The PDK used here is IHP SG13G2 with a modified .lib file: the timing, capacitance and power values were changed, while the .lef, .gds and wire RC files are unchanged. All results below are for the modified .lib, and differ from what the original PDK gives.

[config.mk]
export PLATFORM = ihp-sg13g2
export DESIGN_NAME = border_extend_par
export DESIGN_NICKNAME = d
export VERILOG_FILES = /design/src/rtl/border_extend_par.sv
export SDC_FILE = /design/constraint.sdc
export NUM_CORES = 1
export LEC_CHECK = 0
export BUFFER_PORTS_ARGS = -buffer_cell sg13g2_buf_4
export CAP_MARGIN = 40
export CELL_PAD_IN_SITES_DETAIL_PLACEMENT = 1
export CELL_PAD_IN_SITES_GLOBAL_PLACEMENT = 2
export CORE_ASPECT_RATIO = 2
export CORE_UTILIZATION = 42
export CTS_CLUSTER_DIAMETER = 100
export DETAILED_ROUTE_END_ITERATION = 8
export LIB_FILES = /design/modified/sg13g2_stdcell_typ_1p20V_25C.lib
export PLACE_DENSITY = 0.89
export RECOVER_POWER = 50
export SYNTH_ARGS = -nofsm -noshare
export SYNTH_HDL_FRONTEND = slang
export SYNTH_SLANG_ARGS = --single-unit
[constraint.sdc]
create_clock -name clk -period 3.9 [get_ports clk]
set_input_delay 0.195 -clock clk [delete_from_list [all_inputs] [get_ports clk]]
set_output_delay 0.195 -clock clk [all_outputs]
set_load 0.01 [all_outputs]
[src/rtl/border_extend_par.sv]
// Border extension engine: streams an EWxEH extended frame from a WIDTHxHEIGHT source RAM.
// Optional constant-border mode is compiled in with BORDER_EXTEND_CONST_EN.
module border_extend_par #(
  parameter int WIDTH  = 640,
  parameter int HEIGHT = 480,
  parameter int BORDER = 19,
  parameter int PIX_W  = 8,
  parameter int RD_LAT = 1,
  localparam int EW     = WIDTH + 2*BORDER,
  localparam int EH     = HEIGHT + 2*BORDER,
  localparam int N      = EW*EH,
  localparam int SRC_AW = $clog2(WIDTH*HEIGHT),
  localparam int DST_AW = $clog2(N)
)(
  input  logic              clk,
  input  logic              rst,
  input  logic              start,
  input  logic [1:0]        mode,
  input  logic [PIX_W-1:0]  const_val,
  output logic              src_rd_en,
  output logic [SRC_AW-1:0] src_addr,
  input  logic [PIX_W-1:0]  src_data,
  output logic              dst_wr_en,
  output logic [DST_AW-1:0] dst_addr,
  output logic [PIX_W-1:0]  dst_data,
  output logic              busy,
  output logic              done
);

  localparam int CW = $clog2((EW > EH ? EW : EH) + 1);
  localparam logic [CW-1:0]     X_LAST = CW'(EW-1);
  localparam logic [CW-1:0]     Y_LAST = CW'(EH-1);
  localparam logic [DST_AW-1:0] D_LAST = DST_AW'(N-1);
  localparam logic [SRC_AW-1:0] W_STEP = SRC_AW'(WIDTH);

  typedef enum logic [1:0] {S_IDLE = 2'd0, S_SCAN = 2'd1, S_DRAIN = 2'd2} state_t;

  // Extended -> source coordinate fold; gm: 0 reflect, 1 reflect-101, else replicate.
  // Modular CW-bit arithmetic is exact because every result lies in 0..n-1.
  function automatic logic [CW-1:0] f_map(input logic [CW-1:0] e, input int n,
                                          input logic [1:0] gm);
    logic [CW-1:0] lo, hi, s;
    lo = CW'(BORDER);
    hi = CW'(n + BORDER);
    s  = e - lo;
    if (e < lo) begin
      case (gm)
        2'd0:    s = CW'(BORDER-1) - e;
        2'd1:    s = lo - e;
        default: s = '0;
      endcase
    end else if (e >= hi) begin
      case (gm)
        2'd0:    s = CW'(2*n + BORDER - 1) - e;
        2'd1:    s = CW'(2*n + BORDER - 2) - e;
        default: s = CW'(n-1);
      endcase
    end
    return s;
  endfunction

  state_t r_state, w_nstate;

  logic [1:0]              r_gmode;
  logic [CW-1:0]           r_x, r_y;
  logic [SRC_AW-1:0]       r_rowbase;
  logic [DST_AW-1:0]       r_didx;
  logic                    r_src_rd_en;
  logic [SRC_AW-1:0]       r_src_addr;
  logic                    r_done;
  logic [RD_LAT:0]         r_vld_pipe;
  logic [RD_LAT:0][DST_AW-1:0] r_adr_pipe;

  logic              w_scan, w_accept, w_xend, w_yend, w_last_wr, w_cborder;
  logic [1:0]        w_gmode_in;
  logic [SRC_AW-1:0] w_base0;
  logic [CW-1:0]     w_sx, w_sy, w_sy_nxt;

`ifdef BORDER_EXTEND_CONST_EN
  logic                r_cmode;
  logic [PIX_W-1:0]    r_cval;
  logic [RD_LAT:0]     r_cst_pipe;
  logic                w_border;
`else
  logic                w_unused_cval;
  assign w_unused_cval = ^const_val;
`endif

  assign w_scan    = (r_state == S_SCAN);
  assign w_accept  = (r_state == S_IDLE) && start;
  assign w_xend    = (r_x == X_LAST);
  assign w_yend    = (r_y == Y_LAST);
  assign w_last_wr = r_vld_pipe[RD_LAT] && (r_adr_pipe[RD_LAT] == D_LAST);

  assign w_sx     = f_map(r_x, WIDTH, r_gmode);
  assign w_sy     = f_map(r_y, HEIGHT, r_gmode);
  assign w_sy_nxt = f_map(r_y + CW'(1), HEIGHT, r_gmode);

`ifdef BORDER_EXTEND_CONST_EN
  assign w_border  = (r_x < CW'(BORDER)) || (r_x >= CW'(WIDTH + BORDER)) ||
                     (r_y < CW'(BORDER)) || (r_y >= CW'(HEIGHT + BORDER));
  assign w_cborder = r_cmode && w_border;
`else
  assign w_cborder = 1'b0;
`endif

  // Constant mode borrows the reflect fold for its interior addresses.
  always_comb begin
    w_gmode_in = mode;
    if (mode == 2'd3) begin
`ifdef BORDER_EXTEND_CONST_EN
      w_gmode_in = 2'd0;
`else
      w_gmode_in = 2'd2;
`endif
    end
  end

  always_comb begin
    w_base0 = '0;
    case (w_gmode_in)
      2'd0:    w_base0 = SRC_AW'((BORDER-1)*WIDTH);
      2'd1:    w_base0 = SRC_AW'(BORDER*WIDTH);
      default: w_base0 = '0;
    endcase
  end

  always_ff @(posedge clk) begin
    if (rst) r_state <= S_IDLE;
    else     r_state <= w_nstate;
  end

  always_comb begin
    w_nstate = r_state;
    case (r_state)
      S_IDLE:  if (start) w_nstate = S_SCAN;
      S_SCAN:  if (w_xend && w_yend) w_nstate = S_DRAIN;
      S_DRAIN: if (w_last_wr) w_nstate = S_IDLE;
      default: w_nstate = S_IDLE;
    endcase
  end

  // Coordinate stage. Source row base steps by +/-WIDTH since the folded row
  // index moves by at most one between consecutive extended rows.
  always_ff @(posedge clk) begin
    if (rst) begin
      r_x       <= '0;
      r_y       <= '0;
      r_didx    <= '0;
      r_rowbase <= '0;
      r_gmode   <= '0;
`ifdef BORDER_EXTEND_CONST_EN
      r_cmode   <= 1'b0;
      r_cval    <= '0;
`endif
    end else if (w_accept) begin
      r_x       <= '0;
      r_y       <= '0;
      r_didx    <= '0;
      r_rowbase <= w_base0;
      r_gmode   <= w_gmode_in;
`ifdef BORDER_EXTEND_CONST_EN
      r_cmode   <= (mode == 2'd3);
      r_cval    <= const_val;
`endif
    end else if (w_scan) begin
      r_didx <= r_didx + DST_AW'(1);
      if (w_xend) begin
        r_x <= '0;
        r_y <= r_y + CW'(1);
        if (w_sy_nxt > w_sy)      r_rowbase <= r_rowbase + W_STEP;
        else if (w_sy_nxt < w_sy) r_rowbase <= r_rowbase - W_STEP;
      end else begin
        r_x <= r_x + CW'(1);
      end
    end
  end

  // Read stage feeds a RD_LAT-deep shift register aligned with returning data.
  always_ff @(posedge clk) begin
    if (rst) begin
      r_src_rd_en <= 1'b0;
      r_src_addr  <= '0;
      r_vld_pipe  <= '0;
      r_adr_pipe  <= '0;
      r_done      <= 1'b0;
`ifdef BORDER_EXTEND_CONST_EN
      r_cst_pipe  <= '0;
`endif
    end else begin
      r_src_rd_en   <= w_scan && !w_cborder;
      r_src_addr    <= w_scan ? (r_rowbase + SRC_AW'(w_sx)) : '0;
      r_vld_pipe[0] <= w_scan;
      r_adr_pipe[0] <= w_scan ? r_didx : '0;
      for (int i = 1; i <= RD_LAT; i++) begin
        r_vld_pipe[i] <= r_vld_pipe[i-1];
        r_adr_pipe[i] <= r_adr_pipe[i-1];
      end
`ifdef BORDER_EXTEND_CONST_EN
      r_cst_pipe[0] <= w_scan && w_cborder;
      for (int i = 1; i <= RD_LAT; i++) r_cst_pipe[i] <= r_cst_pipe[i-1];
`endif
      r_done <= (r_state == S_DRAIN) && w_last_wr;
    end
  end

  assign src_rd_en = r_src_rd_en;
  assign src_addr  = r_src_addr;
  assign dst_wr_en = r_vld_pipe[RD_LAT];
  assign dst_addr  = r_adr_pipe[RD_LAT];
  assign busy      = (r_state != S_IDLE);
  assign done      = r_done;

`ifdef BORDER_EXTEND_CONST_EN
  assign dst_data = !r_vld_pipe[RD_LAT] ? '0 :
                    (r_cst_pipe[RD_LAT] ? r_cval : src_data);
`else
  assign dst_data = r_vld_pipe[RD_LAT] ? src_data : '0;
`endif

endmodule
[ihp-sg13g2_excerpts/config.mk]
# Some lines of ihp-sg13g2/config.mk
# A value set with ?= is a default, which the design's own settings replace.
export DONT_USE_CELLS += \
sg13g2_lgcp_1 \
sg13g2_sighold \
sg13g2_slgcp_1 \
sg13g2_dfrbp_2
export MIN_ROUTING_LAYER    ?= Metal2
export MAX_ROUTING_LAYER    ?= Metal5
[ihp-sg13g2_excerpts/tech.lef]
# Some lines of ihp-sg13g2/lef/sg13g2_tech.lef
LAYER Metal2
  TYPE ROUTING ;
  DIRECTION VERTICAL ;
  PITCH 0.48 ;
  WIDTH 0.20 ;
END Metal2
LAYER Metal3
  TYPE ROUTING ;
  DIRECTION HORIZONTAL ;
  PITCH 0.42 ;
  WIDTH 0.20 ;
END Metal3
LAYER Metal4
  TYPE ROUTING ;
  DIRECTION VERTICAL ;
  PITCH 0.48 ;
  WIDTH 0.20 ;
END Metal4
LAYER Metal5
  TYPE ROUTING ;
  DIRECTION HORIZONTAL ;
  PITCH 0.42 ;
  WIDTH 0.20 ;
END Metal5
# Some lines of ihp-sg13g2/lef/sg13g2_stdcell.lef
SITE CoreSite
  CLASS CORE ;
  SIZE 0.48 BY 3.78 ;
END CoreSite
[ihp-sg13g2_excerpts/setRC.tcl]
# Some lines of ihp-sg13g2/setRC.tcl
# kohm/um and pF/um, for estimates until the routed wires are extracted.
set_layer_rc -layer Metal2 -resistance 2.53519E-03 -capacitance 1.69121E-04
set_layer_rc -layer Metal3 -resistance 1.54329E-03 -capacitance 1.82832E-04
set_layer_rc -layer Metal4 -resistance 6.31424E-04 -capacitance 1.66454E-04
set_layer_rc -layer Metal5 -resistance 6.84051E-04 -capacitance 8.57431E-05
set_wire_rc -signal -resistance 2.07259E-03 -capacitance 1.73072E-04
set_wire_rc -clock -resistance 2.48603E-03 -capacitance 1.44812E-04
[ihp-sg13g2_excerpts/modified/cells.lib]
/* modified .lib: these are not the original PDK's values */
/* Excerpt of the modified library that the flow read. Cells: for some kinds of gate, the type with
   the most instances after synthesis of the first run. Some cells of the worst setup path after
   layout of the first run are included. Delay tables are given for some arcs of that path, cut to
   the rows and columns near its slews and loads. Where several tables fit an arc's edges, the
   slowest sets its delay; tables that set no delay on this path are left out. The other tables are
   samples, cut to their first index points. Everything else is left out. */
/* /design/modified/sg13g2_stdcell_typ_1p20V_25C.lib (modified) */
library (sg13g2_stdcell_typ_1p20V_25C) {
  delay_model : table_lookup;
  capacitive_load_unit (1,pf);
  leakage_power_unit : "1pW";
  time_unit : "1ns";
  voltage_unit : "1V";
  input_threshold_pct_fall : 50;
  input_threshold_pct_rise : 50;
  nom_voltage : 1.2;
  output_threshold_pct_fall : 50;
  output_threshold_pct_rise : 50;
  slew_lower_threshold_pct_fall : 20;
  slew_lower_threshold_pct_rise : 20;
  slew_upper_threshold_pct_fall : 80;
  slew_upper_threshold_pct_rise : 80;
  power_lut_template (POWER_7x7ds1) {
    variable_1 : input_transition_time;
    variable_2 : total_output_net_capacitance;
  }
  lu_table_template (TIMING_DELAY_7x7ds1) {
    variable_1 : input_net_transition;
    variable_2 : total_output_net_capacitance;
  }
  power_lut_template (passive_POWER_7x1ds1) {
    variable_1 : input_transition_time;
  }
  cell (sg13g2_a21oi_1) {
    area : 9.072;
    cell_leakage_power : 274.745;
    pin (Y) {
      direction : "output";
      function : "!((A1*A2)+B1)";
    }
    pin (A1) {
      direction : "input";
      capacitance : 0.00235086;
      rise_capacitance : 0.00232902;
      fall_capacitance : 0.0023727;
    }
    pin (A2) {
      direction : "input";
      capacitance : 0.0023786;
      rise_capacitance : 0.00241474;
      fall_capacitance : 0.00234246;
    }
    pin (B1) {
      direction : "input";
      capacitance : 0.00224507;
      rise_capacitance : 0.00230006;
      fall_capacitance : 0.00219008;
    }
  }
  cell (sg13g2_a221oi_1) {
    area : 14.5152;
    pin (Y) {
      direction : "output";
      function : "!((A1*A2)+(B1*B2)+C1)";
      timing () {
        related_pin : "C1";
        timing_sense : negative_unate;
        timing_type : combinational;
        when : "(!A1 * !A2 * B1 * !B2)";
        cell_fall (TIMING_DELAY_7x7ds1) {
          index_1 ("0.0966, 0.174");
          index_2 ("0.001, 0.0234");
          values ( \
            "0.0618028, 0.151588", \
            "0.0784655, 0.194767" \
          );
        }
      }
    }
    pin (A1) {
      direction : "input";
      capacitance : 0.00231391;
      rise_capacitance : 0.00229417;
      fall_capacitance : 0.00233364;
    }
    pin (A2) {
      direction : "input";
      capacitance : 0.00234193;
      rise_capacitance : 0.00237959;
      fall_capacitance : 0.00230427;
    }
    pin (B1) {
      direction : "input";
      capacitance : 0.00228113;
      rise_capacitance : 0.00227464;
      fall_capacitance : 0.00228762;
    }
    pin (B2) {
      direction : "input";
      capacitance : 0.00235606;
      rise_capacitance : 0.00240649;
      fall_capacitance : 0.00230563;
    }
    pin (C1) {
      direction : "input";
      capacitance : 0.0022276;
      rise_capacitance : 0.00228803;
      fall_capacitance : 0.00216718;
    }
  }
  cell (sg13g2_and2_1) {
    area : 9.072;
    cell_leakage_power : 327.512;
    pin (X) {
      direction : "output";
      function : "(A*B)";
      timing () {
        related_pin : "A";
        timing_sense : positive_unate;
        timing_type : combinational;
        cell_rise (TIMING_DELAY_7x7ds1) {
          index_1 ("0.0186, 0.0966, 0.174");
          index_2 ("0.001, 0.0234, 0.039");
          values ( \
            "0.0861867, 0.175607, 0.232421", \
            "0.128033, 0.218719, 0.275434", \
            "0.155494, 0.247254, 0.304262" \
          );
        }
      }
    }
    pin (A) {
      direction : "input";
      capacitance : 0.00244086;
      rise_capacitance : 0.0024426;
      fall_capacitance : 0.00243911;
    }
    pin (B) {
      direction : "input";
      capacitance : 0.00243468;
      rise_capacitance : 0.00248592;
      fall_capacitance : 0.00238343;
    }
  }
  cell (sg13g2_buf_1) {
    area : 7.2576;
    cell_leakage_power : 146.722;
    pin (X) {
      direction : "output";
      function : "A";
      timing () {
        related_pin : "A";
        timing_sense : positive_unate;
        timing_type : combinational;
        cell_rise (TIMING_DELAY_7x7ds1) {
          index_1 ("0.0186, 0.0966, 0.174, 0.3294, 0.6408");
          index_2 ("0.001, 0.0234, 0.039, 0.0648");
          values ( \
            "0.05318, 0.123387, 0.170013, 0.246976", \
            "0.0887825, 0.159674, 0.206376, 0.283218", \
            "0.111053, 0.182734, 0.229347, 0.306319", \
            "0.142212, 0.216893, 0.263419, 0.340043", \
            "0.1841, 0.266439, 0.312565, 0.389092" \
          );
        }
      }
    }
    pin (A) {
      direction : "input";
      capacitance : 0.00181071;
      rise_capacitance : 0.00183418;
      fall_capacitance : 0.00178724;
    }
  }
  cell (sg13g2_dfrbpq_1) {
    area : 48.9888;
    cell_leakage_power : 1036.35;
    pin (Q) {
      direction : "output";
      function : "IQ";
      timing () {
        related_pin : "CLK";
        timing_sense : non_unate;
        timing_type : rising_edge;
        cell_rise (TIMING_DELAY_7x7ds1) {
          index_1 ("0.0186, 0.0966");
          index_2 ("0.001, 0.0234");
          values ( \
            "0.184448, 0.261436", \
            "0.228782, 0.306448" \
          );
        }
      }
    }
    pin (CLK) {
      direction : "input";
      capacitance : 0.00268659;
      rise_capacitance : 0.00288027;
      fall_capacitance : 0.00246063;
      internal_power () {
        rise_power (passive_POWER_7x1ds1) {
          index_1 ("0.0186, 0.0966");
          values ( \
            "0.00618621, 0.00596988" \
          );
        }
      }
    }
    pin (D) {
      direction : "input";
      capacitance : 0.00137703;
      rise_capacitance : 0.00136724;
      fall_capacitance : 0.00138683;
    }
    pin (RESET_B) {
      direction : "input";
      capacitance : 0.00493406;
      rise_capacitance : 0.00494369;
      fall_capacitance : 0.00492603;
    }
    ff (IQ,IQN) {
      clear : "RESET_B'";
      clocked_on : "CLK";
      next_state : "D";
    }
  }
  cell (sg13g2_inv_1) {
    area : 5.4432;
    cell_leakage_power : 141.127;
    pin (Y) {
      direction : "output";
      function : "!(A)";
      timing () {
        related_pin : "A";
        timing_sense : negative_unate;
        timing_type : combinational;
        cell_rise (TIMING_DELAY_7x7ds1) {
          index_1 ("0.0186, 0.0966");
          index_2 ("0.001, 0.0234");
          values ( \
            "0.0335205, 0.138382", \
            "0.0649284, 0.207628" \
          );
        }
      }
    }
    pin (A) {
      direction : "input";
      capacitance : 0.00272408;
      rise_capacitance : 0.00277324;
      fall_capacitance : 0.00267492;
    }
  }
  cell (sg13g2_mux2_1) {
    area : 18.144;
    cell_leakage_power : 477.898;
    pin (X) {
      direction : "output";
      function : "(!S*A0)+(S*A1)";
      timing () {
        related_pin : "S";
        timing_sense : negative_unate;
        timing_type : combinational;
        when : "(A0 * !A1)";
        cell_fall (TIMING_DELAY_7x7ds1) {
          index_1 ("0.0186, 0.0966");
          index_2 ("0.001, 0.0234, 0.039");
          values ( \
            "0.176031, 0.259949, 0.30583", \
            "0.21843, 0.302256, 0.348292" \
          );
        }
      }
    }
    pin (A0) {
      direction : "input";
      capacitance : 0.00244688;
      rise_capacitance : 0.00248425;
      fall_capacitance : 0.00240951;
    }
    pin (A1) {
      direction : "input";
      capacitance : 0.00253846;
      rise_capacitance : 0.00257567;
      fall_capacitance : 0.00250124;
    }
    pin (S) {
      direction : "input";
      capacitance : 0.00444427;
      rise_capacitance : 0.004485;
      fall_capacitance : 0.00440355;
    }
  }
  cell (sg13g2_nand2_1) {
    area : 7.2576;
    cell_leakage_power : 94.2449;
    pin (Y) {
      direction : "output";
      function : "!(A*B)";
    }
    pin (A) {
      direction : "input";
      capacitance : 0.00268391;
      rise_capacitance : 0.00272271;
      fall_capacitance : 0.00264512;
    }
    pin (B) {
      direction : "input";
      capacitance : 0.00276965;
      rise_capacitance : 0.00287931;
      fall_capacitance : 0.00265999;
    }
  }
  cell (sg13g2_nand3_1) {
    area : 9.072;
    pin (Y) {
      direction : "output";
      function : "!(A*B*C)";
      timing () {
        related_pin : "A";
        timing_sense : negative_unate;
        timing_type : combinational;
        cell_rise (TIMING_DELAY_7x7ds1) {
          index_1 ("0.0186, 0.0966, 0.174");
          index_2 ("0.001, 0.0234");
          values ( \
            "0.02485, 0.0867056", \
            "0.0478154, 0.128397", \
            "0.0592112, 0.161527" \
          );
        }
      }
    }
    pin (A) {
      direction : "input";
      capacitance : 0.00267819;
      rise_capacitance : 0.00271164;
      fall_capacitance : 0.00264473;
    }
    pin (B) {
      direction : "input";
      capacitance : 0.00279883;
      rise_capacitance : 0.00289687;
      fall_capacitance : 0.00270079;
    }
    pin (C) {
      direction : "input";
      capacitance : 0.00277063;
      rise_capacitance : 0.00288323;
      fall_capacitance : 0.00265802;
    }
  }
  cell (sg13g2_nor2_1) {
    area : 7.2576;
    cell_leakage_power : 160.042;
    pin (Y) {
      direction : "output";
      function : "!(A+B)";
      timing () {
        related_pin : "A";
        timing_sense : negative_unate;
        timing_type : combinational;
        cell_rise (TIMING_DELAY_7x7ds1) {
          index_1 ("0.0186, 0.0966, 0.174");
          index_2 ("0.001, 0.0234, 0.039");
          values ( \
            "0.0465622, 0.191938, 0.291593", \
            "0.0728278, 0.226484, 0.326474", \
            "0.0870995, 0.256628, 0.357893" \
          );
        }
      }
      internal_power () {
        related_pin : "B";
        rise_power (POWER_7x7ds1) {
          index_1 ("0.0186, 0.0966, 0.174");
          index_2 ("0.001, 0.0234, 0.039");
          values ( \
            "0.00186792, 0.00221729, 0.00221939", \
            "0.00179816, 0.00200548, 0.00203518", \
            "0.00192702, 0.00198698, 0.00200291" \
          );
        }
      }
    }
    pin (A) {
      direction : "input";
      capacitance : 0.00346638;
      rise_capacitance : 0.00343389;
      fall_capacitance : 0.00349887;
    }
    pin (B) {
      direction : "input";
      capacitance : 0.00332773;
      rise_capacitance : 0.00341176;
      fall_capacitance : 0.00324369;
    }
  }
  cell (sg13g2_o21ai_1) {
    area : 9.072;
    cell_leakage_power : 254.546;
    pin (Y) {
      direction : "output";
      function : "!((A1+A2)*B1)";
      timing () {
        related_pin : "A1";
        timing_sense : negative_unate;
        timing_type : combinational;
        cell_rise (TIMING_DELAY_7x7ds1) {
          index_1 ("0.0186, 0.0966, 0.174");
          index_2 ("0.039, 0.0648, 0.108");
          values ( \
            "0.301195, 0.462296, 0.732336", \
            "0.330942, 0.49227, 0.762104", \
            "0.356537, 0.518057, 0.787887" \
          );
        }
      }
    }
    pin (A1) {
      direction : "input";
      capacitance : 0.00296696;
      rise_capacitance : 0.00304848;
      fall_capacitance : 0.00288545;
    }
    pin (A2) {
      direction : "input";
      capacitance : 0.00293973;
      rise_capacitance : 0.00310424;
      fall_capacitance : 0.00277522;
    }
    pin (B1) {
      direction : "input";
      capacitance : 0.00282447;
      rise_capacitance : 0.00290367;
      fall_capacitance : 0.00274528;
    }
  }
  cell (sg13g2_or2_1) {
    area : 9.072;
    cell_leakage_power : 153.959;
    pin (X) {
      direction : "output";
      function : "(A+B)";
    }
    pin (A) {
      direction : "input";
      capacitance : 0.001975;
      rise_capacitance : 0.00196744;
      fall_capacitance : 0.00198255;
    }
    pin (B) {
      direction : "input";
      capacitance : 0.0018377;
      rise_capacitance : 0.00187917;
      fall_capacitance : 0.00179622;
    }
  }
  cell (sg13g2_or4_1) {
    area : 14.5152;
    pin (X) {
      direction : "output";
      function : "(A+B+C+D)";
      timing () {
        related_pin : "D";
        timing_sense : positive_unate;
        timing_type : combinational;
        cell_fall (TIMING_DELAY_7x7ds1) {
          index_1 ("0.0186, 0.0966, 0.174");
          index_2 ("0.001, 0.0234");
          values ( \
            "0.180118, 0.291122", \
            "0.213217, 0.324675", \
            "0.243901, 0.355869" \
          );
        }
      }
    }
    pin (A) {
      direction : "input";
      capacitance : 0.00207028;
      rise_capacitance : 0.00208082;
      fall_capacitance : 0.00205974;
    }
    pin (B) {
      direction : "input";
      capacitance : 0.00199772;
      rise_capacitance : 0.0020258;
      fall_capacitance : 0.00196965;
    }
    pin (C) {
      direction : "input";
      capacitance : 0.00197151;
      rise_capacitance : 0.0020123;
      fall_capacitance : 0.00193074;
    }
    pin (D) {
      direction : "input";
      capacitance : 0.00190583;
      rise_capacitance : 0.00198926;
      fall_capacitance : 0.00182241;
    }
  }
  cell (sg13g2_tiehi) {
    area : 7.2576;
    cell_leakage_power : 112.648;
    pin (L_HI) {
      direction : "output";
      function : "1";
    }
  }
  cell (sg13g2_xnor2_1) {
    area : 14.5152;
    cell_leakage_power : 352.528;
    pin (Y) {
      direction : "output";
      function : "!(A^B)";
      internal_power () {
        related_pin : "B";
        rise_power (POWER_7x7ds1) {
          index_1 ("0.0186, 0.0966, 0.174");
          index_2 ("0.001, 0.0234");
          values ( \
            "0.00596599, 0.0059412", \
            "0.0057131, 0.00583134", \
            "0.00571729, 0.0058418" \
          );
        }
      }
    }
    pin (A) {
      direction : "input";
      capacitance : 0.004385;
      rise_capacitance : 0.00441088;
      fall_capacitance : 0.00435911;
    }
    pin (B) {
      direction : "input";
      capacitance : 0.00396888;
      rise_capacitance : 0.0039855;
      fall_capacitance : 0.00395227;
    }
  }
  cell (sg13g2_xor2_1) {
    area : 14.5152;
    pin (X) {
      direction : "output";
      function : "(A^B)";
      timing () {
        related_pin : "B";
        timing_sense : non_unate;
        timing_type : combinational;
        cell_fall (TIMING_DELAY_7x7ds1) {
          index_1 ("0.0186, 0.0966, 0.174");
          index_2 ("0.001, 0.0234");
          values ( \
            "0.0538806, 0.185128", \
            "0.0944094, 0.243059", \
            "0.119705, 0.294235" \
          );
        }
      }
    }
    pin (A) {
      direction : "input";
      capacitance : 0.00448131;
      rise_capacitance : 0.00453465;
      fall_capacitance : 0.00442797;
    }
    pin (B) {
      direction : "input";
      capacitance : 0.00400578;
      rise_capacitance : 0.00406908;
      fall_capacitance : 0.00394247;
    }
  }
}
The following results are with the modified .lib, not the original.
The excerpt's cells in the synthesized netlist of the first run
{ "synth_cell_usage": {"columns": ["cell_type", "count", "area_um2"], "rows": [
  ["dfrbpq_1", 115, 5633.7],
  ["nor2_1", 108, 783.8],
  ["buf_1", 90, 653.2],
  ["nand2_1", 74, 537.1],
  ["o21ai_1", 56, 508.0],
  ["a21oi_1", 53, 480.8],
  ["xnor2_1", 48, 696.7],
  ["nand3_1", 47, 426.4],
  ["and2_1", 46, 417.3],
  ["inv_1", 31, 168.7],
  ["xor2_1", 28, 406.4],
  ["mux2_1", 20, 362.9],
  ["a221oi_1", 19, 275.8],
  ["or2_1", 11, 99.8],
  ["or4_1", 7, 101.6],
  ["tiehi", 1, 7.3],
  ["other types (18)", 173, 1984.5],
  ["total", 927, 13544.1]
]} }

Cell delays on the worst setup path of the routed design of the first run
Extracted parasitics: loads include the wires, and delays are computed at the effective capacitance, not at the whole load.
{ "layout_path_start": {"path_type": "reg-to-reg", "launch_clk_at_ns": 0.3648} }
{ "layout_arcs": {"columns": ["cell_type", "pins", "edges", "wire_delay_in_ns", "input_slew_ns", "fanout", "load_cap_pF", "cell_delay_ns", "out_arrival_ns"], "rows": [
  ["dfrbpq_1", "CLK -> Q", "rise -> rise", 0.0000, 0.0270, 5, 0.0185, 0.2495, 0.6143],
  ["buf_1", "A -> X", "rise -> rise", 0.0001, 0.0978, 7, 0.0393, 0.2065, 0.8209],
  ["or3_1", "C -> X", "rise -> rise", 0.0019, 0.1769, 7, 0.0333, 0.2709, 1.0937],
  ["nand3_1", "C -> Y", "rise -> fall", 0.0006, 0.1813, 4, 0.0143, 0.1853, 1.2796],
  ["a221oi_1", "A2 -> Y", "fall -> rise", 0.0001, 0.1438, 3, 0.0266, 0.4828, 1.7625],
  ["buf_1", "A -> X", "rise -> rise", 0.0002, 0.4736, 1, 0.0039, 0.1718, 1.9344],
  ["nand3_1", "A -> Y", "rise -> fall", 0.0000, 0.0448, 1, 0.0035, 0.0658, 2.0003],
  ["nand3_1", "B -> Y", "fall -> rise", 0.0000, 0.0675, 2, 0.0087, 0.0697, 2.0700],
  ["xor2_1", "B -> X", "rise -> fall", 0.0001, 0.0574, 1, 0.0142, 0.1563, 2.2264],
  ["a21oi_1", "B1 -> Y", "fall -> rise", 0.0004, 0.1477, 1, 0.0048, 0.1335, 2.3603],
  ["a221oi_1", "C1 -> Y", "rise -> fall", 0.0001, 0.1047, 1, 0.0128, 0.1121, 2.4725],
  ["o21ai_1", "A1 -> Y", "fall -> rise", 0.0002, 0.1528, 8, 0.0486, 0.4082, 2.8810],
  ["buf_2", "A -> X", "rise -> rise", 0.0015, 0.4513, 6, 0.0290, 0.2361, 3.1186],
  ["mux2_1", "S -> X", "rise -> fall", 0.0005, 0.0848, 2, 0.0096, 0.2441, 3.3633],
  ["or4_1", "D -> X", "fall -> fall", 0.0001, 0.0670, 1, 0.0036, 0.2134, 3.5768],
  ["nand3_1", "A -> Y", "fall -> rise", 0.0000, 0.0562, 1, 0.0022, 0.0398, 3.6166]
]} }
{ "layout_capture": {"t_arrival_ns": 3.6166, "required_ns": 4.1190, "setup_slack_ns": 0.5023} }

The following results are with the modified .lib, not the original.
==> results by stage, run 1 <==
CTS:
- The number of gates resized after cts is 0.
- The count of hold-fix buffers inserted at cts is 0.
- After clock tree synthesis, the clock-pin slew on the worst setup and hold paths is 0.03 ns.
- No sink is reached through more buffers than the 3 on the longest clock path.
- The number of clock buffers added by TritonCTS is 49.
- CTS saw between 100 and 150 sinks.
- TritonCTS built the clock tree.
- Clock tree synthesis selected as its root buffer the cell sg13g2_buf_8.
- The clock tree synthesis step divided the H-tree into 5 levels.
- The number of setup buffers added after CTS is 0.
- At the later pin of the worst-skew pair, clock insertion delay measures between 0.3 and 0.4 ns.

Final layout:
- The synthesis-to-finish area growth is 19.1%.
- For this run, the post-layout net count is around 1100.
- The share of final-layout standard cells stronger than drive strength 1 is 0.0577.
- The number of antenna repair diodes is 0.

Drt:
- After detailed routing, the number of remaining DRC violations is 0.
- The routed wire length is 30.7 mm.
- The average detailed-routed wire length per instance is between 20 and 30 um.
- The Metal4 routed wirelength is between 1.5 and 2 mm.
- The first detailed-routing pass took 4 iterations.
- The post-detailed-route count of antenna-violating nets is 0.
- In this run, the number of DRC markers left after iteration 0 of detailed routing was about 500.
- Across all layers, the routed design uses between 6000 and 7000 vias.
- The routed length on Metal3 is between 9 and 10 mm.
- The length of routed wiring on Metal2 is around 20 mm.
- Using the TritonRoute via totals, the vias-per-cell ratio works out to about 6.0.

Yosys:
- The post-synthesis sequential element count is approximately 120.
- The number of warnings reported in the yosys synthesis log is 1.
- In this run the cell area of the synthesized design comes to between 10000 and 15000 um2.
- The gate count of the mapped netlist is about 930.
- The post-synthesis cell type with the largest combined area is sg13g2_dfrbpq_1.
- By area the synthesized netlist is led by sg13g2_dfrbpq_1 (42%), sg13g2_nor2_1 (5.8%), sg13g2_xnor2_1 (5.1%).
- The share of synthesized area in the top cell type comes to 0.416.
- After synthesis, the mean cell area works out to 14.6 um2.
- The count of different cell masters after synthesis is 34.
- For this run, the register share of the synthesized area comes to 0.416.

Global route:
- The Metal3 capacity usage during global routing is 0.0953.
- Metal2 is the most crowded layer.
- The number of global-route vias before repair is about 6600.
- For this run the aggregate overflow at the end of global routing stands at 0.
- The initial antenna violation count is 0.
- Across every metal layer, demand over resource in global routing totals 0.0888.
- The global routing Metal4 resource utilization is 0.00187.
- Entering global routing, the biggest net connects 17 pins.
- The first-pass GRT wire length is roughly 47 mm.
- For this run, global-route usage on Metal2 was measured as 0.277.

STA:
- The worst-case setup margin in the final layout is approximately 0.5 ns.
- The worst-margin pin slew is between 0.4 and 0.5 ns.
- Summed over all failing endpoints, the final setup total negative slack is 0 ns.
- Setup repair after global routing left no endpoint under its margin.
- The clock skew after layout is 0.00680 ns.
- Of the available clock period, the critical path in the final layout requires 0.871.
- The max-fanout violation count was 1.
- The final count of hold timing violations is 0.
- The count of final setup violators is 0.
- The worst slew margin relative to its limit is 0.803.
- The worst path in the final design needs a cycle of 3.40 ns, including I/O delays and setup.
- Based on the critical path, the design can be clocked at up to approximately 290 MHz.
- The number of max-slew violations in the final report is 0.

Floorplan:
- In this run the core area contains 66 standard-cell rows.
- The die width is 162 um.
- In this run the count of I/O pins placed on the die edge is 71.
- Tap insertion was completed with 0 tapcells.
- The core area is approximately 32000 um2.
- The die area is roughly 47000 um2.
- The initial utilization of the core area, before any placement, comes to 0.428.
- The die is 289 um tall.

Placed design:
- The pre-CTS worst setup slack is about 0.52 ns.
- The number of buffer cells added on primary ports is slightly above 60.
- The HPWL after detailed placement is roughly 24 mm.
- At the end of routability-driven placement, the weighted congestion stood at between 0.5 and 0.6.

Setup path:
- The signal arrival time at the worst endpoint is 3.62 ns.
- For the worst setup path, the data required time is 4.12 ns.
- The endpoint identified for the worst register-to-register timing path is r_rowbase[11]$_SDFFE_PP0P_.
- The largest fanout on the critical path is 8.
- The launching element type of the critical path is a register.
- The end point of the critical path is r_rowbase[11]$_SDFFE_PP0P_.
- In this design, the stage delay of the slowest critical-path cell is around 0.48 ns.
- The kind of end point of the critical path is a register.
- The startpoint identified for the worst register-to-register timing path is r_y[3]$_SDFFE_PP0P_.
- The length in cells of the worst reg-to-reg path is 15.
- The critical setup path kind is register to register.
- The highest-delay cell along the critical path is sg13g2_a221oi_1.
- The critical path goes through buf_1 > or3_1 > nand3_1 > a221oi_1 > buf_1 > nand3_1 > nand3_1 > xor2_1 > a21oi_1 > a221oi_1 > o21ai_1 > buf_2 > mux2_1 > or4_1 > nand3_1.
- Tracing the worst setup path back leads to its startpoint at r_y[3]$_SDFFE_PP0P_.
- The worst reg-to-reg setup slack is approximately 0.5 ns.
- By instance count, the cell type seen most on the critical path is sg13g2_nand3_1.

Min path:
- The path category of the worst min-delay check is input port to register.

Pwr:
- The share of power burned in combinational logic is 0.058.
- The internal portion of the total power is roughly 2 mW.
- The switching portion of total power is 0.214.
- The sequential fraction of design power is 0.352.
- The analysis attributes to cell leakage a power of ~1800 nW.
- The power density over the cells is 161 nW/um2.
- The share of total power dissipated in the clock network is 0.590.
- For this design the total switching power over the nets is 0.558 mW.
- The worst vdd rail ir drop is ~3 mV.
- Summing internal, switching and leakage power gives between 2 and 3 mW.

Flow run:
- Max-cap violations in this run came to 0.

Outcome:
- The checks that failed: fanout limit.
- The run finished, with violations left.
## flip-flops by register name (all words and copies together) (netlist names)
name	count
dst_addr	19
r_adr_pipe	19
r_didx	19
src_addr	19
r_rowbase	12
r_x	10
r_y	10
r_gmode	2
r_state	2
r_vld_pipe	2
done	1
## how the worst min path moves through the flow
stage,startpoint,end,slack (ns),cells past startpoint
after CTS,mode[0],r_gmode[0]$_SDFFE_PP0P_,0.06,3
final,mode[0],r_gmode[0]$_SDFFE_PP0P_,0.09,3
after global routing,mode[0],r_gmode[0]$_SDFFE_PP0P_,0.08,3
after detailed placement,r_adr_pipe[11]$_SDFF_PP0_,dst_addr[11]$_SDFF_PP0_,0.29,1
after global placement,r_adr_pipe[14]$_SDFF_PP0_,dst_addr[14]$_SDFF_PP0_,0.29,1
after floorplan,r_adr_pipe[0]$_SDFF_PP0_,dst_addr[0]$_SDFF_PP0_,0.29,1
## kinds of logic after synthesis
family | Yosys count | synth area share
multiplexers | 20 | 0.0268
flip-flops | 115 | 0.416
AO/OA/AOI/OAI | 154 | 0.117
XOR/XNOR | 76 | 0.0814
AND/OR/NAND/NOR | 418 | 0.270
other | 1 | 0.000536
buffers and inverters | 143 | 0.0887
## power by group through the flow
| stage | combinational, mW | clock, mW | sequential [mW] |
|---|---|---|---|
| 2_1_floorplan | 0.118 | 0 | 0.916 |
| 3_3_place_gp | 0.152 | 0 | 0.923 |
| 3_5_place_dp | 0.153 | 0 | 0.924 |
| 4_1_cts | 0.154 | 1.55 | 0.916 |
| 5_1_grt | 0.172 | 1.62 | 0.918 |
| 6_report | 0.152 | 1.54 | 0.916 |
## cell usage after synthesis (all sizes together)
| master | count |
|---|---|
| inv | 31 |
| or3 | 4 |
| and3 | 7 |
| a21o | 13 |
| xnor2 | 48 |
| nor2b | 37 |
| tiehi | 1 |
| dfrbpq | 115 |
| mux2 | 20 |
| nand2b | 15 |
| o21ai | 56 |
| a21oi | 55 |
| or2 | 11 |
| nor3 | 20 |
| nor4 | 9 |
| a22oi | 11 |
| buf | 112 |
| a221oi | 19 |
| and2 | 46 |
| nand3b | 7 |
| nand4 | 20 |
| xor2 | 28 |
| or4 | 7 |
| nor2 | 109 |
| and4 | 5 |
| nand2 | 74 |
| nand3 | 47 |
## routing by layer
metal	part of all wire	vias up
Metal1	-	3444
Metal2	0.64	3112
Metal3	0.30	179
Metal4	0.051	2
Metal5	0.00039	-
## metrics by stage
| stage | instance area [um2] | utilization | cells | hold WS [ns] |
|---|---|---|---|---|
| 6_report | 16100 | 0.510 | 1126 | 0.0852 |
| 5_1_grt | 16100 | 0.510 | 1126 | 0.0758 |
| 4_1_cts | 16300 | 0.517 | 1126 | 0.0614 |
| 3_5_place_dp | 14800 | 0.467 | 1064 | 0.294 |
| 3_3_place_gp | 14800 | 0.467 | 1064 | 0.293 |
| 2_1_floorplan | 14400 | - | 1041 | 0.290 |
## critical path, delay by kind of cell, from the launching register on
kind	cells	cell delay, ns
buf+inv	3	0.62
mux	1	0.24
flops	1	0.25
xor+xnor	1	0.16
compound gates	4	1.13
simple gates	6	0.85
## final cells by class
class,count,area [um2]
Clock buffer,49,1500
Clock inverter,13,70.8
Fill cell,2245,15500
Inverter,31,169
Multi-Input combinational cell,668,6700
Sequential cell,115,5630
Tie cell,115,835
Timing Repair Buffer,135,1210
## cells in the final DEF (no fill, tap or decap), drive strengths merged
cell type,instances
buf,163
dfrbpq,115
tiehi,115
nor2,109
nand2,74
o21ai,56
a21oi,55
xnor2,48
nand3,47
and2,46
inv,44
nor2b,37
xor2,28
dlygate4sd2,21
nor3,20
nand4,20
mux2,20
a221oi,19
nand2b,15
a21o,13
or2,11
a22oi,11
nor4,9
or4,7
and3,7
nand3b,7
and4,5
or3,4
No activity file was read; power rests on OpenSTA's default activity.
==> inputs of run 2 (changes only) <==
--- a/config.mk
+++ b/config.mk
@@ -10,12 +10,11 @@
 export CELL_PAD_IN_SITES_DETAIL_PLACEMENT = 1
 export CELL_PAD_IN_SITES_GLOBAL_PLACEMENT = 2
 export CORE_ASPECT_RATIO = 2
-export CORE_UTILIZATION = 42
+export CORE_UTILIZATION = 36
 export CTS_CLUSTER_DIAMETER = 100
 export DETAILED_ROUTE_END_ITERATION = 8
 export LIB_FILES = /design/modified/sg13g2_stdcell_typ_1p20V_25C.lib
-export PLACE_DENSITY = 0.89
-export RECOVER_POWER = 50
+export PLACE_DENSITY_LB_ADDON = 0.1
 export SYNTH_ARGS = -nofsm -noshare
 export SYNTH_HDL_FRONTEND = slang
 export SYNTH_SLANG_ARGS = --single-unit
==> constraint.sdc (replaced) <==
create_clock -name clk -period 2.75 [get_ports clk]
set_input_delay 0.1375 -clock clk [delete_from_list [all_inputs] [get_ports clk]]
set_output_delay 0.1375 -clock clk [all_outputs]
set_load 0.01 [all_outputs]
The following results are with the modified .lib, not the original.
==> run 2 against run 1 <==
Against the previous run:
- critical path depth grew 2
- sequential share of layout area shrank 2.8 points
- combinational power grew 81%
- count of clock-buffer cells in the layout is the same
- clock skew is essentially flat
- via count grew 5.3%
- die area grew 14%
- the run ends with fanout limit, setup timing unresolved
- largest power group unchanged
- fmax grew 21%
==> results by stage, run 2 (same netlist as run 1, synthesis figures left out) <==
Outcome:
- The flow ran to the end, but the final reports show violations.
- The checks that failed: fanout limit, setup timing.

Setup path:
- The worst reg-to-reg setup slack is -0.06 ns (-0.57 ns).
- The largest individual stage delay along the critical path comes from the cell sg13g2_or4_1.
- The signal arrival time at the worst endpoint came to 3.05 ns (-0.57 ns).
- The worst path required time is 2.98 ns (-1.14 ns).
- The largest incremental delay on the critical path is 0.32 ns (-0.16 ns).
- Traced cell by cell, the critical path runs through or4_1 > nor2_2 > a21oi_2 > mux2_1 > a221oi_1 > buf_1 > o21ai_1 > o21ai_1 > a221oi_1 > buf_2 > o21ai_1 > buf_8 > buf_2 > buf_2 > xnor2_1 > mux2_1 > nand2b_1.
- The worst setup path is of the register to register kind.
- The largest fanout on the critical path is 7 (-1).
- The launching element type of the critical path is a register.
- The kind of end point of the critical path is a register.

STA:
- The max-fanout violation count was 1 (unchanged).
- The worst-case setup margin in the final layout is -0.0636 ns (-0.566 ns).
- The clock skew after layout is 0.00725 ns (+0.000444 ns).
- The final count of hold timing violations came to 0 (unchanged).
- The count of final setup violators is 10 (+10).
- The number of max-slew violations in the final report is 0 (unchanged).
- The shortest period the worst path allows came to 2.81 ns (-0.584 ns).
- The worst-margin pin slew came to 0.589 ns (+0.0962 ns).
- Setup repair after global routing could not meet its margin everywhere.
- The final period utilization is 1.02 (+0.152).
- The worst slew margin relative to its limit is 0.765 (-0.0384).
- The maximum operating frequency is 355 MHz (+21%).

Flow run:
- The count of maximum capacitance violations is 0 (unchanged).

Floorplan:
- The number of tap cells added at floorplan is 0 (unchanged).
- The core area is 37200 um2 (+18%).
- The cell row count is 72 (+9.1%).
- The die height is 309 um (+7.0%).
- The number of placed I/O pins is 71 (unchanged).
- The die area came to 53200 um2 (+14%).
- The die width came to 172 um (+6.3%).
- The initial core utilization is 0.364 (-0.0646).

Drt:
- The average detailed-routed wire length per instance is 27.9 um (+2.6%).
- The number of remaining DRC errors came to 0 (unchanged).
- The total via count in the routed design is 7093 (+5.3%).
- The first-iteration detailed-routing DRC count was 430 (-12%).
- The average vias per placed instance came to 5.63 (-5.9%).
- The total iterations of the first detailed-routing run came to 5 (+1).
- The routed wire length is 35.2 mm (+15%).
- The post-detailed-route count of antenna-violating nets is 0 (unchanged).

Pwr:
- The share of power burned in combinational logic is 0.073 (+0.015).
- The internal power is 2.94 mW (+44%).
- The switching portion of total power is 0.216 (+0.00179).
- The switching component of the power is 0.810 mW (+45%).
- The sequential fraction of design power is 0.346 (-0.006).
- The reported leakage power is 2290 nW (+29%).
- The clock network fraction of total power was 0.581 (-0.009).
- The power density over the cells is 214 nW/um2 (+33%).
- The overall power is 3.75 mW (+44%).
- The worst vdd rail ir drop came to 8.20 mV (+170%).

Final layout:
- The fill cell total of the finished layout was 2685 (+20%).
- The number of nets in the layout is 1270 (+12%).
- The area occupied by multi-input gates was 6760 um2 (+0.89%).
- Leaving out fill and tap cells, the most frequent cells in the layout are sg13g2_buf_1 (171), sg13g2_tiehi (115), sg13g2_dfrbpq_1 (112), sg13g2_nor2_1 (106), sg13g2_nand2_1 (73).
- The sequential cell area in the final layout is 5640 um2 (about the same).
- The number of antenna repair diodes came to 0 (unchanged).
- Compared with the post-synthesis result, the final layout area differs by 29.4%.
- The post-route core utilization is 0.471 (-0.0393).
- The most common cell after layout, fill and taps aside is sg13g2_buf_1.
- The share of final-layout standard cells stronger than drive strength 1 was 0.134 (+0.0764).

Global route:
- The global routing Metal4 resource utilization is 0.00291 (+0.00104).
- The overflow left after global routing is 0 (unchanged).
- The global-route total usage across every layer is 0.0916 (+0.00277).
- The global-route track usage on Metal2 is 0.282 (+0.00491).
- The initial antenna violation count was 0 (unchanged).
- The maximum number of pins on one net before global-route repair is 17 (unchanged).
- The number of global-route vias before repair is 7044 (+6.0%).
- The first-pass GRT wire length came to 53.0 mm (+12%).
- The Metal3 capacity usage during global routing is 0.0999 (+0.00456).
- The most utilized layer in the global route result is Metal2.

CTS:
- The TritonCTS sink count was 115 (unchanged).
- The number of buffers between clock root and the deepest sink came to 3 (unchanged).
- The level count of the clock H-tree is 5 (unchanged).
- The latest clock arrival within the worst-skew pair is 0.37 ns (about the same).
- TritonCTS built the clock tree.
- The clock-pin slew on the worst setup and hold paths is 0.03 ns (about the same).
- In this run the clock root is driven by a sg13g2_buf_8.
- The CTS buffer count is 49 (unchanged).

Placed design:
- The number of buffer cells added on primary ports is 62 (unchanged).
- The last weighted congestion value of the routability-driven placer is 0.521 (+1.4%).
- The HPWL after detailed placement was 28.5 mm (+21%).

Min path:
- The path category of the worst min-delay check is input port to register.
## run 2: what timing repair did
item	in CTS	in global routing
endpoints found under the hold margin	1	0
pin swaps	12	18
hold buffers	1	0
endpoints found under the setup margin	10	20
setup buffers	10	17
resized for setup	11	22
## run 2: worst paths after layout
path | from | endpoint | depth (start not counted)
min | mode[1] | r_gmode[0]$_SDFFE_PP0P_ | 4
max | r_y[8]$_SDFFE_PP0P_ | r_rowbase[8]$_SDFFE_PP0P_ | 17
min reg2reg | r_adr_pipe[11]$_SDFF_PP0_ | dst_addr[11]$_SDFF_PP0_ | 1
max reg2reg | r_y[8]$_SDFFE_PP0P_ | r_rowbase[8]$_SDFFE_PP0P_ | 17
## run 2: power groups by stage
stage                     Clock (mW)  Sequential (mW)  Combinational, mW
after global placement             0             1.31              0.242
after floorplan                    0             1.30              0.167
after CTS                       2.21             1.30              0.251
after detailed placement           0             1.31              0.242
after global routing            2.30             1.30              0.307
final                           2.18             1.30              0.275
## run 2: layer usage
metal	vias to the layer above	wire length, um
Metal1	3713	-
Metal2	3208	22900
Metal3	170	10800
Metal4	2	1560
Metal5	-	12
## run 2: worst max-delay path: cells and delay by family (launching register included)
family | cells | cell delay [ns]
AO/OA/AOI/OAI | 6 | 0.79
AND/OR/NAND/NOR | 3 | 0.57
buffers and inverters | 5 | 0.55
multiplexers | 2 | 0.43
flip-flops | 1 | 0.22
XOR/XNOR | 1 | 0.12
## run 2: stage by stage
step	setup WS, ns	setup TNS [ns]	hold slack [ns]	area (um2)	instances
after global placement	-0.126	-0.737	0.292	15600	1170
after global routing	-0.244	-2.32	0.0829	17500	1260
after detailed placement	-0.144	-0.853	0.296	15600	1170
final	-0.0636	-0.316	0.0727	17500	1260
after CTS	-0.0236	-0.0285	0.0552	17300	1243
after floorplan	0.270	0	0.284	14400	1041
## run 2: area by class of cell
type,count,area share
Multi-Input combinational cell,668,0.386
Tie cell,115,0.0476
Inverter,31,0.00963
Clock buffer,49,0.0858
Timing Repair Buffer,269,0.146
Clock inverter,13,0.00404
Sequential cell,115,0.322
==> inputs of run 3 (changes only) <==
--- a/config.mk
+++ b/config.mk
@@ -13,6 +13,7 @@
 export CORE_UTILIZATION = 36
 export CTS_CLUSTER_DIAMETER = 100
 export DETAILED_ROUTE_END_ITERATION = 8
+export GPL_TIMING_DRIVEN = 0
 export LIB_FILES = /design/modified/sg13g2_stdcell_typ_1p20V_25C.lib
 export PLACE_DENSITY_LB_ADDON = 0.1
 export SYNTH_ARGS = -nofsm -noshare
The following results are with the modified .lib, not the original.
==> run 3 against run 2 <==
Against the previous run:
- the flow still finishes with violations (fanout limit, setup timing)
- final area grew 4.2%
- critical path depth grew 6
- non-clock buffer count grew 24
- die area is the same
- count of clock-buffer cells in the layout is the same
- flip-flop and latch count is the same
- sequential power is essentially flat
- fmax shrank 7.9%
- sequential share of layout area shrank 1.3 points
- hold slack lost 0.036 ns
- clock power is essentially flat
- largest power group unchanged
- highest routed layer is now Metal4
==> results by stage, run 3 (same netlist as run 1, synthesis figures left out) <==
CTS:
- The TritonCTS sink count is 115 (unchanged).
- The level count of the clock H-tree came to 5 (unchanged).
- The latest clock arrival within the worst-skew pair is 0.37 ns (about the same).
- The clock-pin slew on the worst setup and hold paths is 0.03 ns (about the same).
- The CTS buffer count is 49 (unchanged).
- The clock tree from TritonCTS is built.
- The count of hold-fix buffers inserted at cts was 0 (-1).
- The cell at the root of the clock tree is sg13g2_buf_8.
- The number of buffers between clock root and the deepest sink is 3 (unchanged).

Pwr:
- The reported leakage power is 2220 nW (-3.2%).
- The overall power was 3.80 mW (+1.3%).
- The worst vdd rail ir drop is 3.90 mV (-52%).
- The power density over the cells is 208 nW/um2 (-2.7%).

STA:
- Setup repair after global routing could not meet its margin everywhere.
- The final period utilization is 1.11 (+0.0874).
- The clock skew after layout was 0.00755 ns (+0.000306 ns).
- The maximum operating frequency is 327 MHz (-7.9%).
- The count of final setup violators was 12 (+2).
- The number of max-slew violations in the final report was 0 (unchanged).
- The final count of hold timing violations came to 0 (unchanged).
- The max-fanout violation count is 1 (unchanged).
- The worst slew margin relative to its limit is 0.643 (-0.122).
- The worst-case setup margin in the final layout is -0.304 ns (-0.240 ns).
- The worst-margin pin slew is 0.895 ns (+0.307 ns).
- The shortest period the worst path allows was 3.05 ns (+0.240 ns).

Global route:
- The maximum number of pins on one net before global-route repair came to 17 (unchanged).
- The first-pass GRT wire length is 55.6 mm (+5.0%).
- The initial antenna violation count came to 0 (unchanged).
- The overflow left after global routing is 0 (unchanged).
- The number of global-route vias before repair was 7324 (+4.0%).
- The global-route total usage across every layer came to 0.0972 (+0.00560).

Floorplan:
- The die height is 309 um (unchanged).
- The number of tap cells added at floorplan is 0 (unchanged).
- The die area is 53200 um2 (unchanged).
- The cell row count was 72 (unchanged).
- The number of placed I/O pins is 71 (unchanged).
- The initial core utilization is 0.364 (unchanged).
- The core area is 37200 um2 (unchanged).
- The die width is 172 um (unchanged).

Final layout:
- The number of antenna repair diodes was 0 (unchanged).
- The share of final-layout standard cells stronger than drive strength 1 is 0.160 (+0.0255).
- In the layout the commonest cells are sg13g2_buf_1 (174), sg13g2_tiehi (115), sg13g2_dfrbpq_1 (112), sg13g2_nor2_1 (102), sg13g2_nand2_1 (70).
- The sequential cell area in the final layout is 5640 um2 (unchanged).
- The number of nets in the layout is 1294 (+1.9%).
- The fill cell total of the finished layout came to 2633 (-1.9%).
- From synthesis to final layout, the design area changed by 34.9%.
- The area occupied by multi-input gates came to 6820 um2 (+0.83%).
- The library cell used most frequently in the layout, excluding fill and tap cells, is sg13g2_buf_1.

Min path:
- The path with the worst hold slack has its endpoint at r_gmode[0]$_SDFFE_PP0P_.
- The path category of the worst min-delay check is input port to register.
- The hold-critical path depth is 3 (-1).
- The worst hold path startpoint is mode[0].

Placed design:
- The pre-CTS worst setup slack is -1.13 ns (-0.983 ns).
- The HPWL after detailed placement came to 29.5 mm (+3.4%).
- The number of buffer cells added on primary ports was 61 (-1.6%).
- The last weighted congestion value of the routability-driven placer is 0.516 (-0.81%).

Flow run:
- The count of maximum capacitance violations is 0 (unchanged).

Drt:
- The average vias per placed instance was 5.74 (+2.0%).
- The total via count in the routed design is 7371 (+3.9%).
- The Metal4 routed wirelength is 2.26 mm (+45%).
- The first-iteration detailed-routing DRC count is 483 (+12%).
- The average detailed-routed wire length per instance is 29.1 um (+4.1%).
- The number of remaining DRC errors is 0 (unchanged).
- The routed length on Metal3 is 12.0 mm (+12%).
- The post-detailed-route count of antenna-violating nets is 0 (unchanged).
- The routed wire length is 37.3 mm (+6.1%).
- The length of routed wiring on Metal2 is 23.0 mm (+0.77%).
- The total iterations of the first detailed-routing run came to 5 (unchanged).

Setup path:
- The kind of end point of the critical path is a register.
- The largest fanout on the critical path was 4 (-3).
- The worst path required time is 2.99 ns (about the same).
- The launching element type of the critical path is a register.
- The worst flop-to-flop path startpoint is r_y[8]$_SDFFE_PP0P_.
- The signal arrival time at the worst endpoint came to 3.29 ns (+0.24 ns).
- The length in cells of the worst reg-to-reg path is 23 (+6).
- The endpoint identified for the worst register-to-register timing path is r_rowbase[18]$_SDFFE_PP0P_.
- The critical setup path kind is register to register.
- The worst reg-to-reg setup slack was -0.30 ns (-0.24 ns).

Outcome:
- The checks that failed: fanout limit, setup timing.
- The run finished, with violations left.
==> run 3: cell types whose count changed in the layout (fill, tap and decap cells not counted), moves of 3 or more <==
cell / delta
sg13g2_buf_8: +18
sg13g2_buf_2: -6
sg13g2_buf_16: +5
sg13g2_buf_4: +5
sg13g2_nor2_1: -4
sg13g2_nor2_2: +4
sg13g2_buf_1: +3
sg13g2_nand2_1: -3
sg13g2_nand2_2: +3
==> run 3: worst max-delay path, stage by stage (launching register included) <==
cell and delay (ns):
sg13g2_dfrbpq_2 0.22, sg13g2_buf_8 0.08, sg13g2_buf_16 0.06, sg13g2_nand3_1 0.06, sg13g2_buf_2 0.11, sg13g2_nor4_2 0.14, sg13g2_buf_2 0.15, sg13g2_buf_8 0.09
sg13g2_a21oi_2 0.04, sg13g2_buf_8 0.11, sg13g2_buf_2 0.09, sg13g2_a221oi_1 0.17, sg13g2_a22oi_1 0.17, sg13g2_xor2_1 0.18, sg13g2_buf_2 0.13, sg13g2_and2_1 0.10
sg13g2_a22oi_1 0.10, sg13g2_o21ai_1 0.11, sg13g2_buf_8 0.12, sg13g2_buf_2 0.09, sg13g2_buf_16 0.08, sg13g2_mux2_1 0.17, sg13g2_mux2_1 0.21, sg13g2_a21o_1 0.13
==> run 3: worst max path at each step <==
stage | from | endpoint
floorplan | r_y[5]$_SDFFE_PP0P_ | r_rowbase[17]$_SDFFE_PP0P_
global placement | r_y[8]$_SDFFE_PP0P_ | r_rowbase[17]$_SDFFE_PP0P_
detailed placement | r_y[8]$_SDFFE_PP0P_ | r_rowbase[17]$_SDFFE_PP0P_
CTS | r_y[1]$_SDFFE_PP0P_ | r_rowbase[17]$_SDFFE_PP0P_
global route | r_y[8]$_SDFFE_PP0P_ | r_rowbase[15]$_SDFFE_PP0P_
finish | r_y[8]$_SDFFE_PP0P_ | r_rowbase[18]$_SDFFE_PP0P_
==> run 3: routing by layer <==
layer | vias to the layer above | track usage | share of wire
Metal1 | 3773 | - | -
Metal2 | 3387 | 0.287 | 0.62
Metal3 | 211 | 0.112 | 0.32
Metal4 | 0 | 0.00774 | 0.060
Metal5 | - | 0 | 0
==> run 3: power by group <==
part           internal, mW  switching, mW
Combinational         0.150          0.188
Clock                  1.54          0.632
Sequential             1.28        0.00544
Total                  2.98          0.826
==> run 3: timing repair <==
item                       4_1_cts  5_1_grt
pin swaps                       26       19
gates resized for setup         81       17
setup endpoints to repair       21       22
setup buffers                   44       26
==> run 3: layout make-up <==
class,count,share of cell area
multi-input cells,668,0.373
repair buffers,185,0.119
tie cells,115,0.0457
clock inverters,13,0.00387
flip-flops and latches,115,0.309
clock buffers,49,0.0823
plain buffers,108,0.0574
inverters,31,0.00944
==> run 3: metrics by stage <==
step	cells	utilization	cell area (um2)	TNS [ns]	hold slack, ns
after floorplan	1041	-	14400	0	0.284
after global placement	1102	0.410	15300	-8.69	0.294
after detailed placement	1158	0.421	15700	-14.71	0.295
after CTS	1260	0.482	17900	-1.60	0.0167
after global routing	1284	0.491	18300	-5.40	0.0209
final	1284	0.491	18300	-2.53	0.0363
